--- src/rtl/flash_cmd_sequencer.sv ---
// -----------------------------------------------------------------------------
// flash_cmd_sequencer
//
// Write-command sequencer sitting between the CPU bus and the PRG flash
// write-enable. It follows JEDEC program / erase unlock sequences
// (AA@555, 55@2AA, command) written into $8000-$FFFF.
//
// It passes a flash write only when that write is a legitimate next step of
// such a sequence, or is the F0 reset command. Ordinary mapper-register writes
// into ROM space therefore never reach the flash.
//
// Once the final command or data byte is accepted, it times the
// program/erase busy window. A broken sequence raises a sticky error flag.
//
// Parameters
//   PROG_CYCLES    : m2 cycles busy stays high after a program data write
//   ERASE_CYCLES   : m2 cycles busy stays high after a sector/chip erase
//   TIMEOUT_CYCLES : idle m2 cycles before a partial sequence is dropped
//                    (only meaningful with FLASH_SEQ_TIMEOUT_EN)
//
// Optional feature
//   FLASH_SEQ_TIMEOUT_EN : when defined, a partial unlock/command sequence
//                          that sees no ROM write for TIMEOUT_CYCLES cycles
//                          is abandoned (state back to IDLE, error flag
//                          untouched). When undefined, partial sequences
//                          persist and the idle counter does not exist.
//
// Ports
//   m2                in   bus clock, all state changes on its rising edge
//   reset             in   synchronous, active-high
//   romsel            in   low = $8000-$FFFF access
//   cpu_rw_in         in   low = write
//   cpu_addr_in[14:0] in   CPU address; [11:0] compared with 555 / 2AA
//   cpu_data_in[7:0]  in   CPU write data
//   prg_write_enabled in   global flash-write permission from mapper config
//   flash_we_allow    out  combinational; current write may assert flash_we
//   busy              out  registered; program/erase in progress
//   seq_error         out  registered; sticky sequence-error flag
//   state_dbg[2:0]    out  current state encoding
// -----------------------------------------------------------------------------
module flash_cmd_sequencer #(
  parameter int PROG_CYCLES    = 32,
  parameter int ERASE_CYCLES   = 1000000,
  parameter int TIMEOUT_CYCLES = 64
) (
  input  logic        m2,
  input  logic        reset,
  input  logic        romsel,
  input  logic        cpu_rw_in,
  input  logic [14:0] cpu_addr_in,
  input  logic [7:0]  cpu_data_in,
  input  logic        prg_write_enabled,
  output logic        flash_we_allow,
  output logic        busy,
  output logic        seq_error,
  output logic [2:0]  state_dbg
);

  typedef enum logic [2:0] {
    ST_IDLE = 3'd0,
    ST_UNL1 = 3'd1,
    ST_UNL2 = 3'd2,
    ST_PROG = 3'd3,
    ST_ERA1 = 3'd4,
    ST_ERA2 = 3'd5,
    ST_ERA3 = 3'd6,
    ST_BUSY = 3'd7
  } state_t;

  // Busy counter load values. The counter is loaded with N-1 and the FSM
  // leaves BUSY on the edge after it reads 0, giving exactly N busy cycles.
  localparam logic [19:0] PROG_LOAD  = 20'(PROG_CYCLES - 1);
  localparam logic [19:0] ERASE_LOAD = 20'(ERASE_CYCLES - 1);

  localparam logic [7:0] CMD_AA    = 8'hAA;
  localparam logic [7:0] CMD_55    = 8'h55;
  localparam logic [7:0] CMD_PROG  = 8'hA0;
  localparam logic [7:0] CMD_ERASE = 8'h80;
  localparam logic [7:0] CMD_SECT  = 8'h30;
  localparam logic [7:0] CMD_CHIP  = 8'h10;
  localparam logic [7:0] CMD_RESET = 8'hF0;

  state_t      state;
  logic [19:0] busy_cnt;

  logic   rom_wr;
  logic   at_555;
  logic   at_2aa;
  logic   cmd_f0;
  logic   step_ok;
  state_t step_next;
  logic   timeout_hit;

  // The bank-select bits above A11 play no part in JEDEC command decode.
  logic unused_addr_hi;
  assign unused_addr_hi = ^cpu_addr_in[14:12];

  assign rom_wr = ~romsel & ~cpu_rw_in;
  assign at_555 = (cpu_addr_in[11:0] == 12'h555);
  assign at_2aa = (cpu_addr_in[11:0] == 12'h2AA);

  // F0 is honoured in every state except BUSY. It takes priority over the
  // step decode, so an F0 can never also be counted as a sequence error.
  assign cmd_f0 = (cpu_data_in == CMD_RESET) && (state != ST_BUSY);

  // Decode whether the data/address on the bus is the valid next step from
  // the current state, and where it leads.
  always_comb begin
    step_ok   = 1'b0;
    step_next = ST_IDLE;
    case (state)
      ST_IDLE: begin
        if (at_555 && cpu_data_in == CMD_AA) begin
          step_ok   = 1'b1;
          step_next = ST_UNL1;
        end
      end
      ST_UNL1: begin
        if (at_2aa && cpu_data_in == CMD_55) begin
          step_ok   = 1'b1;
          step_next = ST_UNL2;
        end
      end
      ST_UNL2: begin
        if (at_555 && cpu_data_in == CMD_PROG) begin
          step_ok   = 1'b1;
          step_next = ST_PROG;
        end else if (at_555 && cpu_data_in == CMD_ERASE) begin
          step_ok   = 1'b1;
          step_next = ST_ERA1;
        end
      end
      ST_PROG: begin
        // Program data: any address, any byte.
        step_ok   = 1'b1;
        step_next = ST_BUSY;
      end
      ST_ERA1: begin
        if (at_555 && cpu_data_in == CMD_AA) begin
          step_ok   = 1'b1;
          step_next = ST_ERA2;
        end
      end
      ST_ERA2: begin
        if (at_2aa && cpu_data_in == CMD_55) begin
          step_ok   = 1'b1;
          step_next = ST_ERA3;
        end
      end
      ST_ERA3: begin
        // Sector erase takes the sector address; chip erase must hit 555.
        if (cpu_data_in == CMD_SECT || (at_555 && cpu_data_in == CMD_CHIP)) begin
          step_ok   = 1'b1;
          step_next = ST_BUSY;
        end
      end
      default: begin
        step_ok   = 1'b0;
        step_next = ST_IDLE;
      end
    endcase
  end

  // Zero-latency permission. It is valid in the same cycle as the write it
  // qualifies, so it can gate flash_we directly.
  assign flash_we_allow = prg_write_enabled & ~reset & rom_wr & (step_ok | cmd_f0);

`ifdef FLASH_SEQ_TIMEOUT_EN
  localparam logic [6:0] TIMEOUT_LAST = 7'(TIMEOUT_CYCLES - 1);

  logic [6:0] idle_cnt;
  logic       in_partial;

  assign in_partial  = (state != ST_IDLE) && (state != ST_BUSY);
  assign timeout_hit = in_partial && !rom_wr && (idle_cnt == TIMEOUT_LAST);

  // Counts consecutive cycles without a ROM write while a sequence is open.
  always_ff @(posedge m2) begin
    if (reset || !in_partial || rom_wr || timeout_hit) begin
      idle_cnt <= '0;
    end else begin
      idle_cnt <= idle_cnt + 7'd1;
    end
  end
`else
  // Without the idle counter a partial sequence never expires. The
  // comparison is constant false for any legal TIMEOUT_CYCLES.
  assign timeout_hit = (TIMEOUT_CYCLES < 1);
`endif

  always_ff @(posedge m2) begin
    if (reset) begin
      state     <= ST_IDLE;
      busy_cnt  <= '0;
      busy      <= 1'b0;
      seq_error <= 1'b0;
    end else if (state == ST_BUSY) begin
      // Writes are ignored here, F0 included. Permission loss does not stop
      // the count either, because the flash is already committed.
      if (busy_cnt == 20'd0) begin
        state <= ST_IDLE;
        busy  <= 1'b0;
      end else begin
        busy_cnt <= busy_cnt - 20'd1;
      end
    end else if (!prg_write_enabled) begin
      state <= ST_IDLE;
    end else if (rom_wr) begin
      if (cmd_f0) begin
        state     <= ST_IDLE;
        seq_error <= 1'b0;
      end else if (step_ok) begin
        state <= step_next;
        if (step_next == ST_BUSY) begin
          busy     <= 1'b1;
          busy_cnt <= (state == ST_PROG) ? PROG_LOAD : ERASE_LOAD;
        end
      end else if (state != ST_IDLE) begin
        // A stray write mid-sequence breaks it. In IDLE the same write is
        // just a mapper-register write and is silently ignored.
        state     <= ST_IDLE;
        seq_error <= 1'b1;
      end
    end else if (timeout_hit) begin
      state <= ST_IDLE;
    end
  end

  assign state_dbg = state;

endmodule

--- config.mk ---
export PLATFORM = ihp-sg13g2
export DESIGN_NAME = flash_cmd_sequencer
export DESIGN_NICKNAME = d
export VERILOG_FILES = /design/src/rtl/flash_cmd_sequencer.sv
export SDC_FILE = /design/constraint.sdc
export NUM_CORES = 1
export LEC_CHECK = 0
export BUFFER_PORTS_ARGS = -buffer_cell sg13g2_buf_2
export CAP_MARGIN = 20
export CORE_MARGIN = 20
export CORE_UTILIZATION = 35
export DETAILED_ROUTE_END_ITERATION = 16
export SLEW_MARGIN = 20
export SYNTH_ARGS = -nofsm -noshare
export SYNTH_HDL_FRONTEND = slang
export SYNTH_SLANG_ARGS = --single-unit
--- constraint.sdc ---
create_clock -name m2 -period 1.6 [get_ports m2]
set_input_delay 0.24 -clock m2 [delete_from_list [all_inputs] [get_ports m2]]
set_output_delay 0.24 -clock m2 [all_outputs]
set_load 0.005 [all_outputs]
# Word-level counts from Yosys, hierarchy flattened
# Index checks and enable logic that the tools add are counted.
[classes]
addsub = 1
n_eq_ne = 24
n_mux = 39
bitwise_logic = 9
n_reduce_logical = 21
[ops]
columns = ["cell", "n"]
rows = [
  ["20-bit two-way mux", 8],
  ["3-bit two-way mux", 12],
  ["8-bit equality test (second input constant)", 4],
  ["3-bit one-hot mux with 7 select lines", 1],
  ["20-bit logical NOT", 1],
  ["20-bit by 1-bit subtractor with 20-bit output (second input constant)", 1],
  ["1-bit two-way mux", 16],
  ["3-bit equality test (second input constant)", 5],
  ["12-bit by 10-bit equality test with 1-bit output (second input constant)", 1],
  ["12-bit by 11-bit equality test with 1-bit output (second input constant)", 1],
  ["6-bit AND reduction", 2],
  ["2-bit nonzero test", 5],
  ["8-bit by 5-bit equality test with 1-bit output (second input constant)", 1],
  ["8-bit by 6-bit equality test with 1-bit output (second input constant)", 1],
  ["8-bit by 7-bit equality test with 1-bit output (second input constant)", 1],
  ["3-bit by 2-bit equality test with 1-bit output (second input constant)", 2],
  ["1-bit logical AND", 6],
  ["5-bit by 1-bit inequality test with 1-bit output (second input constant)", 1],
  ["1-bit one-hot mux with 5 select lines", 1],
  ["5-bit AND reduction", 1],
  ["1-bit bitwise AND", 4],
  ["2-bit by 1-bit inequality test with 1-bit output (second input constant)", 2],
  ["2-bit inequality test (second input constant)", 2],
  ["1-bit NOT", 4],
  ["other kinds (10)", 11],
]
[word_totals]
ff_bits = 25
in_bits = 28

# Logic depth before layout (Yosys ltp)
# Gate-level depths: netlist of the first run.
[depth]
word_depth = 12
depth_mapped = 8
mapped_depth_nobuf = 6

# Worst setup path before layout of the first run
# OpenSTA, ideal clock, no wires.
[synth_path]
path_kind = "in2reg"
start = "input port cpu_addr_in[5]"
end = "register busy_cnt[16]"
setup_ns = 0.117
arrival_ns = 1.305
setup_slack_ns = 0.178
path_stages = 7
path_buffers = 1
path_cell_list = "nor4_2 -> nand4_1 -> o21ai_1 -> nand4_1 -> buf_4 -> a221oi_1 -> a21o_1"
[synth_via]
elab_chain_cells = 8
word_cells_on_any_way = 26
classes_between = "3 x eq/ne; 14 x mux; 9 x reduce/logical"
[synth_rtl]
columns = ["item", "line", "rtl"]
rows = [
  ["start: declaration", "50", "input logic [14:0] cpu_addr_in,"],
  ["12-bit by 11-bit equality test with 1-bit output", "99", "assign at_555 = (cpu_addr_in[11:0] == 12'h555);"],
  ["1-bit logical AND (on tied branches)", "128, 152", ""],
  ["3-bit two-way mux or 1-bit logical OR (tied branches)", "128, 152", ""],
  ["3-bit two-way mux (on tied branches)", "125, 152", ""],
  ["3-bit one-hot mux with 7 select lines", "111", "case (state)"],
  ["3-bit equality test", "214", "if (step_next == ST_BUSY) begin"],
  ["2-bit nonzero test (no source line)", "n/a", ""],
  ["6-bit AND reduction (no source line) (*)", "n/a", ""],
  ["end signal: assignment", "204", "busy_cnt <= busy_cnt - 20'd1;"],
  ["end signal: assignment", "216", "busy_cnt <= (state == ST_PROG) ? PROG_LOAD : ERASE_LOAD;"],
  ["end: declaration", "84", "logic [19:0] busy_cnt;"],
]
# Every way passes the cells marked *; elsewhere a longest branch is shown, timed or not.
# A chain may end at the register's enable or synchronous reset.

# Worst setup path in the final report of the first run
[layout_path]
start = "input port cpu_addr_in[5]"
end = "output port flash_we_allow"
[layout_via]
elab_chain_cells = 7
word_cells_on_any_way = 16
classes_between = "2 x eq/ne; 6 x mux; 2 x bitwise; 6 x reduce/logical"
[layout_rtl]
columns = ["item", "line", "rtl"]
rows = [
  ["12-bit by 11-bit equality test with 1-bit output", "99", ""],
  ["1-bit logical AND (on tied branches)", "128, 152", ""],
  ["1-bit two-way mux or 1-bit logical OR (tied branches)", "128, 152", ""],
  ["1-bit two-way mux (on tied branches)", "125, 152", ""],
  ["1-bit one-hot mux with 5 select lines (*)", "111", ""],
  ["1-bit bitwise OR (*)", "166", "assign flash_we_allow = prg_write_enabled & ~reset & rom_wr & (step_ok | cmd_f0);"],
  ["1-bit bitwise AND (*)", "166", ""],
  ["end: declaration", "53", "output logic flash_we_allow,"],
]
# Marked as above.

==> qor.csv, run 1 <==
metric;value;unit
status;finished, final reports clean;
DRT Wirelength;7250;um
first-pass GRT wire length;11900;um
Core Util, Final;44.2;%
Tap Cells;0;
min-delay worst type;input port to flop;
wire per inst;22.0;um
via count;2054;
drt via density;6.22;
port bufs;30;
Die ar.;19100;sq um
kind of end point of the critical path;output pin;
max-fanout violation count;0;
routed wl Metal4;325;um
Setup TNS Final;0;ns
wire length on Metal2;3350;um
Max Slew Vio Count;0;
Final Skew;0.00426;ns
final hold violations;0;
Die Ht;138;um
Max-slew headroom;83.4;%
synthesis-to-finish area growth;21.0;%
Mapped Cells;252;
total CTS buffers;5;
Detail Placement HPWL;5680;um
CP Max Fanout;5;
count of cell types in the netlist;28;
DRC violations left;0;
antenna cells;0;
# clock sinks;25;
Worst Path Required;1.36;ns
Worst-Margin Slew;0.416;ns
Hold Crit Depth;4;
clk slew on worst S/H paths;0.05;ns
I/O Pins;34;
number of synthesized register bits;25;
Critical Path Start;cpu_addr_in[5];
critical path class;input port to output pin;
fmax;672;MHz
largest net degree at the start of global routing;9;
Layout Nets;357;
Worst EP arrival;1.25;ns
MaxCap Viol Count;0;
htree depth;2;
most common flop cell mapped by yosys;dfrbpq_1;
number of DRC markers in iteration 0;99;
Hold Startpoint;reset;
peak supply drop;0.00263;V
FF-to-FF setup slack;0.16;ns
syn_area_per_cell;13.4;sq um
synth top area cells;dfrbpq_1 36%, o21ai_1 7.3%, a21oi_1 6.2%;
CTS max path bufs;2;
Synth top area share;36.4;%
Synth Cell Area;3370;sq um
power per cell area;287;nW/um^2
sequential cell area fraction in the yosys report;36.4;%
post-synth top area cell;dfrbpq_1;
CP Launch Type;input port;
DR pass1 iterations;4;
worst r2r path cells;7;
Final setup viols;0;
All-Layer GR Usage;5.31;%
hold worst-path end;busy_cnt[18];
P_leak;332;nW
Metal3 wire length;3570;um
pre-CTS WS;0.0283;ns
total gr overflow;0;
# rows;25;
RePlAce Congestion;0.563;
Worst-Skew Late Latency;0.20;ns
worst r2r src;busy_cnt[5];
Pwr Total;1.17;mW
most instantiated cells after synthesis;27 x o21ai_1, 25 x dfrbpq_1, 23 x a21oi_1;
most common cell in the netlist;o21ai_1;
DRT antenna net count;0;
initial antenna violation count;0;
Initial Util;36.6;%
vias in the first global route;2071;
final clock period utilization by the worst path;93.0;%
Yosys Warn Count;1;
RR Endpoint;busy_cnt[17];
unrepaired setup endpoints after global routing;no;
root buffer cell;buf_4;
ratio of cells with drive above 1 in the final layout;14.8;%
CTS tree;done;
worst setup margin;0.112;ns
Die Width;138;um
Core Box Area;9210;sq um
minimum clock period;1.49;ns
hold buffers post-CTS;0;
-- logic make-up after synthesis --
kind of cell,share of synthesized area (%)
xor gates and xnor gates,0.431
and+or+nand+nor,34.9
buffers and inverters,6.15
muxes,0.539
other,0.216
AOI/OAI and AO/OA,21.4
DFF,36.4
-- report_power, final --
group | internal, mW | total (mW) | switching [mW]
sequential | 0.842 | 0.842 | 0.00000000879
clock | 0.121 | 0.260 | 0.138
combinational | 0.0260 | 0.0676 | 0.0416
total | 0.989 | 1.17 | 0.180
-- layer usage --
layer / track usage, % / vias up / share of wire (%)
Metal1: - / 1075 / -
Metal2: 11.8 / 906 / 46
Metal3: 9.60 / 73 / 49
Metal4: 0 / 0 / 4.5
Metal5: 0 / - / 0
-- cells in the final DEF (no fill, tap or decap), drive strengths merged, types with 9 or more instances in the layout --
cell,n
buf,65
o21ai,27
tiehi,25
dfrbpq,25
a21oi,23
nand2,21
inv,19
nor2,17
nor3,15
nand4,11
a221oi,11
nor4,11
nand3,10
and2,9
-- worst max-delay path, stage by stage --
cell and delay, ns:
buf_2 0.07, nor4_2 0.13, nand4_1 0.13, buf_2 0.12, nor4_2 0.17, nor2_1 0.08
and4_1 0.10, nor3_1 0.11, buf_2 0.11
-- repair_timing --
item                       in CTS  in global routing
gates resized for setup         1                  7
pin swaps                       0                  2
setup buffers                   0                  4
setup endpoints to repair       1                  2
-- metrics by stage --
step / std cells / hold WS (ns) / cell area, sq um
after floorplan: 276 / 0.270 / 3540
after global placement: 318 / 0.296 / 3890
after detailed placement: 318 / 0.301 / 3890
after CTS: 326 / 0.297 / 3990
after global routing: 330 / 0.313 / 4070
final: 330 / 0.307 / 4070
-- state kept, by name (all words and copies together), names as in the netlist --
name,flops
busy_cnt,20
state_dbg,3
busy,1
seq_error,1
-- final cells by class --
type | count | area (sq um)
Multi-Input combinational cell | 196 | 1980
Clock buffer | 5 | 72.6
Fill cell | 589 | 5140
Tie cell | 25 | 181
Inverter | 16 | 87.1
Clock inverter | 3 | 16.3
Timing Repair Buffer | 60 | 504
Sequential cell | 25 | 1230
-- worst max-delay path by stage --
stage                endpoint  slack (ns)  cells after the start
2_1_floorplan    busy_cnt[16]        0.18                      7
3_3_place_gp     busy_cnt[16]        0.04                      9
3_5_place_dp     busy_cnt[17]        0.03                      9
6_report       flash_we_allow        0.11                      9
5_1_grt        flash_we_allow        0.01                      9
4_1_cts        flash_we_allow      0.0009                      7
(Power assumes the default switching activity.)
==> inputs of run 2 (changes only) <==
- CORE_ASPECT_RATIO: default -> 0.6
- clock period: 1.6 -> 1.85 ns (I/O delays scaled with it)
==> qor.csv, run 2 (synthesized netlist as in run 1, its figures left out) <==
metric;value;unit;change
status;finished, final reports clean;;unchanged
wire per inst;24.8;um;was 22.0 um
Worst Path Required;1.57;ns;was 1.36 ns
RePlAce Congestion;0.489;;was 0.563
Die Ht;116;um;was 138 um
RR Endpoint;busy_cnt[5];;was busy_cnt[17]
Worst-Skew Late Latency;0.20;ns;about the same
non-filler cells, final;324;;was 330
initial antenna violation count;0;;unchanged
hold buffers post-CTS;0;;unchanged
Layout Nets;351;;was 357
min-delay worst type;flop to flop;;was input port to flop
htree depth;2;;unchanged
All-Layer GR Usage;5.73;%;was 5.31%
hold worst-path end;busy_cnt[19];;was busy_cnt[18]
Final Skew;0.00683;ns;was 0.00426 ns
P_leak;326;nW;was 332 nW
Most flops, register;busy_cnt;;unchanged
worst r2r path cells;7;;unchanged
minimum clock period;1.76;ns;
power per cell area;257;nW/um^2;was 287 nW/um^2
P_sw;0.171;mW;was 0.180 mW
DRT antenna net count;0;;unchanged
largest net degree at the start of global routing;9;;unchanged
MaxCap Viol Count;0;;unchanged
Core Box Area;9070;sq um;was 9210 sq um
via count;2061;;was 2054
Die ar.;19300;sq um;was 19100 sq um
ratio of cells with drive above 1 in the final layout;13.0;%;was 14.8%
vias in the first global route;2145;;was 2071
kind of end point of the critical path;output pin;;unchanged
most frequent cells in the layout;31 x buf_2, 27 x o21ai_1, 25 x dfrbpq_1, 25 x tiehi, 23 x a21oi_1;;was 34 x buf_2, 27 x o21ai_1, 25 x tiehi, 25 x buf_1
critical path class;input port to output pin;;unchanged
FF-to-FF setup slack;0.25;ns;was 0.16 ns
Tap Cells;0;;unchanged
clk slew on worst S/H paths;0.05;ns;about the same
Detail Placement HPWL;6470;um;was 5680 um
drt via density;6.36;;was 6.22
max-fanout violation count;0;;unchanged
CTS max path bufs;2;;unchanged
Hold Crit Depth;2;;was 4
Max-slew headroom;81.7;%;was 83.4%
Worst-Margin Slew;0.460;ns;was 0.416 ns
commonest non-fill, non-tap cell in the layout;buf_2;;unchanged
Metal3 wire length;4050;um;was 3570 um
# clock sinks;25;;unchanged
Clock power frac;23.3;%;was 22.2%
routed wl Metal4;168;um;was 325 um
root buffer cell;buf_4;;unchanged
first-pass GRT wire length;13000;um;was 11900 um
Hold Startpoint;busy_cnt[19];;was reset
DRC violations left;0;;unchanged
synthesis-to-finish area growth;18.8;%;was 21.0%
number of DRC markers in iteration 0;98;;was 99
antenna cells;0;;unchanged
sequential power share;70.9;%;was 72.0%
DR pass1 iterations;4;;unchanged
number of flip-flops in the largest register;20;;unchanged
final hold violations;0;;unchanged
worst r2r src;busy_cnt[0];;was busy_cnt[5]
DRT Wirelength;8040;um;was 7250 um
Comb power frac;5.9;%;was 5.8%
Critical Path Start;cpu_addr_in[5];;unchanged
placed cells;315;;was 318
Initial Util;37.1;%;was 36.6%
Worst EP arrival;1.48;ns;was 1.25 ns
I/O Pins;34;;unchanged
port bufs;30;;unchanged
fmax;568;MHz;
wire length on Metal2;3800;um;was 3350 um
Final setup viols;0;;unchanged
Max Slew Vio Count;0;;unchanged
# rows;19;;was 25
final clock period utilization by the worst path;95.2;%;
CTS tree;done;;unchanged
CP Launch Type;input port;;unchanged
top layer in use;Metal5;;was Metal4
Int Pwr;0.855;mW;was 0.989 mW
CP Max Fanout;5;;unchanged
total CTS buffers;5;;unchanged
peak supply drop;0.00480;V;was 0.00263 V
Pwr Total;1.03;mW;was 1.17 mW
sw frac;16.6;%;was 15.4%
Die Width;167;um;was 138 um
total gr overflow;0;;unchanged
run 2: worst max-delay path by stage:
stage	to	slack (ns)	cells past startpoint
after floorplan	flash_we_allow	0.38	6
after global placement	busy_cnt[4]	0.13	8
after detailed placement	busy_cnt[4]	0.12	8
after CTS	flash_we_allow	0.09	7
after global routing	flash_we_allow	-0.03	8
final	flash_we_allow	0.09	8
run 2: final cells by class:
type                    instances  area [sq um]
inverters                      16          87.1
multi-input cells             196          1960
fillers                       588          5070
flip-flops and latches         25          1220
tie cells                      25           181
repair buffers                 54           455
clock buffers                   5          72.6
clock inverters                 3          16.3
run 2: power by group through the flow:
stage / combinational (mW) / sequential, mW / clock, mW
2_1_floorplan: 0.0261 / 0.738 / 0
5_1_grt: 0.0673 / 0.725 / 0.266
3_3_place_gp: 0.0564 / 0.738 / 0
6_report: 0.0605 / 0.727 / 0.239
3_5_place_dp: 0.0571 / 0.738 / 0
4_1_cts: 0.0575 / 0.726 / 0.246
run 2: critical path: stages:
cell     delay [ns]
buf_2          0.07
nor4_2         0.14
nand4_1        0.26
nor4_1         0.31
inv_1          0.09
and4_1         0.09
nor3_1         0.13
buf_2          0.12
run 2: repair_timing:
action / in CTS / in global routing
endpoints found under the setup margin: 0 / 1
resized for setup: 0 / 3
setup buffers: 0 / 1
run 2: layer usage:
layer	global-route usage, %	vias to the layer above
Metal1	-	1061
Metal2	12.6	949
Metal3	10.6	46
Metal4	0	5
Metal5	0	-
run 2: metrics by stage:
step                instance area (sq um)  setup TNS (ns)  setup WS [ns]  hold WS [ns]  utilization (%)
floorplan                            3540               0          0.378         0.270                -
global placement                     3870               0          0.126         0.287             42.7
detailed placement                   3870               0          0.118         0.287             42.7
CTS                                  3960               0         0.0875         0.300             43.6
global route                         4000         -0.0279        -0.0279         0.308             44.1
finish                               4000               0         0.0892         0.296             44.1
==> inputs of run 3 (changes only) <==
- RECOVER_POWER: default -> 50
- SKIP_CTS_REPAIR_TIMING: default -> 1
==> qor.csv, run 3 (synthesized netlist as in run 1, its figures left out) <==
metric;value;unit;change
hold worst-path end;busy_cnt[19];;unchanged
htree depth;2;;unchanged
CP Max Fanout;5;;unchanged
DRT Wirelength;8060;um;was 8040 um
max-fanout violation count;0;;unchanged
Worst Path Required;1.57;ns;about the same
fmax;568;MHz;about the same
min-delay worst type;flop to flop;;unchanged
power per cell area;258;nW/um^2;was 257 nW/um^2
drt via density;6.39;;was 6.36
largest net degree at the start of global routing;9;;unchanged
Hold Startpoint;busy_cnt[19];;unchanged
commonest non-fill, non-tap cell in the layout;buf_1;;was buf_2
Hold Crit Depth;2;;unchanged
CP Launch Type;input port;;unchanged
Layout Nets;351;;unchanged
final hold violations;0;;unchanged
Die ar.;19300;sq um;unchanged
clk slew on worst S/H paths;0.05;ns;about the same
critical path class;input port to output pin;;unchanged
CTS tree;done;;unchanged
worst r2r src;busy_cnt[0];;unchanged
Setup TNS Final;0;ns;unchanged
area of the multi-input gates;1960;sq um;unchanged
routed wl Metal4;223;um;was 168 um
synthesis-to-finish area growth;18.3;%;was 18.8%
Metal3 wire length;4080;um;was 4050 um
most frequent cells in the layout;28 x buf_1, 27 x o21ai_1, 26 x buf_2;;was 31 x buf_2, 27 x o21ai_1, 25 x dfrbpq_1, 25 x tiehi, 23 x a21oi_1
vias in the first global route;2145;;unchanged
status;finished, final reports clean;;unchanged
Seq. cell area;1220;sq um;unchanged
P_leak;326;nW;about the same
Core Box Area;9070;sq um;unchanged
CTS max path bufs;2;;unchanged
via count;2069;;was 2061
Most flops, register;busy_cnt;;unchanged
Max Slew Vio Count;0;;unchanged
MaxCap Viol Count;0;;unchanged
top layer in use;Metal4;;was Metal5
antenna cells;0;;unchanged
number of DRC markers in iteration 0;95;;was 98
Tap Cells;0;;unchanged
worst r2r path cells;7;;unchanged
RR Endpoint;busy_cnt[5];;unchanged
wire per inst;24.9;um;was 24.8 um
root buffer cell;buf_4;;unchanged
Worst-Skew Late Latency;0.20;ns;about the same
DRC violations left;0;;unchanged
DR pass1 iterations;4;;unchanged
wire length on Metal2;3760;um;was 3800 um
total CTS buffers;5;;unchanged
Final setup viols;0;;unchanged
peak supply drop;0.00479;V;was 0.00480 V
RePlAce Congestion;0.489;;unchanged
ratio of cells with drive above 1 in the final layout;11.1;%;was 13.0%
number of flip-flops in the largest register;20;;unchanged
initial antenna violation count;0;;unchanged
final clock period utilization by the worst path;95.1;%;was 95.2%
DRT antenna net count;0;;unchanged
# clock sinks;25;;unchanged
I/O Pins;34;;unchanged
kind of end point of the critical path;output pin;;unchanged
total gr overflow;0;;unchanged
Final Skew;0.00639;ns;was 0.00683 ns
Pwr Total;1.03;mW;about the same
port bufs;30;;unchanged
Initial Util;37.1;%;unchanged
Detail Placement HPWL;6470;um;unchanged
minimum clock period;1.76;ns;about the same
FF-to-FF setup slack;0.25;ns;about the same
Die Ht;116;um;unchanged
Worst-Margin Slew;0.460;ns;about the same
Worst EP arrival;1.48;ns;about the same
Max-slew headroom;81.7;%;about the same
fillcell total;591;;was 588
first-pass GRT wire length;13000;um;unchanged
All-Layer GR Usage;5.73;%;unchanged
# rows;19;;unchanged
Die Width;167;um;unchanged
-- run 3: cell types whose count changed in the layout (fill, tap and decap cells not counted) --
cell   delta
buf_1     +6
buf_2     -5
buf_4     -1
-- run 3: power by group --
| group | switching (mW) | total [mW] | internal, mW |
|---|---|---|---|
| logic | 0.0374 | 0.0604 | 0.0229 |
| clock network | 0.133 | 0.238 | 0.105 |
| registers | 0.00000000938 | 0.727 | 0.727 |
| total | 0.170 | 1.03 | 0.855 |
-- run 3: layer usage --
| layer | up-vias | track usage, % |
|---|---|---|
| Metal2 | 956 | 12.6 |
| Metal3 | 51 | 10.6 |
| Metal5 | - | 0 |
| Metal4 | 0 | 0 |
| Metal1 | 1062 | - |
-- run 3: area by class of cell --
type	instances	share of cell area [%]
multi-input combinational	196	49.2
inverter	16	2.19
sequential	25	30.8
clock buffer	5	1.82
timing repair buffer	54	11.0
clock inverter	3	0.410
tie	25	4.56
-- run 3: worst max-delay path, cell delays in order --
cell and delay, ns:
buf_2 0.07, nor4_2 0.14, nand4_1 0.26, nor4_1 0.31, inv_1 0.09, and4_1 0.09
nor3_1 0.13, buf_2 0.12
-- run 3: metrics by stage --
| stage | utilization (%) | cells | area (sq um) | hold slack [ns] | worst slack [ns] |
|---|---|---|---|---|---|
| floorplan | - | 276 | 3540 | 0.270 | 0.378 |
| finish | 43.9 | 324 | 3980 | 0.297 | 0.0910 |
| CTS | 43.6 | 323 | 3960 | 0.300 | 0.0875 |
| global placement | 42.7 | 315 | 3870 | 0.287 | 0.126 |
| detailed placement | 42.7 | 315 | 3870 | 0.287 | 0.118 |
| global route | 43.9 | 324 | 3980 | 0.308 | -0.0279 |
-- run 3: how the worst max path moves through the flow --
| stage | cells after the start | end | start | slack [ns] |
|---|---|---|---|---|
| final | 8 | flash_we_allow | cpu_addr_in[5] | 0.09 |
| after global routing | 8 | flash_we_allow | cpu_addr_in[5] | -0.03 |
| after CTS | 7 | flash_we_allow | state_dbg[0] | 0.09 |
| after detailed placement | 8 | busy_cnt[4] | cpu_addr_in[5] | 0.12 |
| after global placement | 8 | busy_cnt[4] | cpu_addr_in[5] | 0.13 |
| after floorplan | 6 | flash_we_allow | cpu_addr_in[5] | 0.38 |
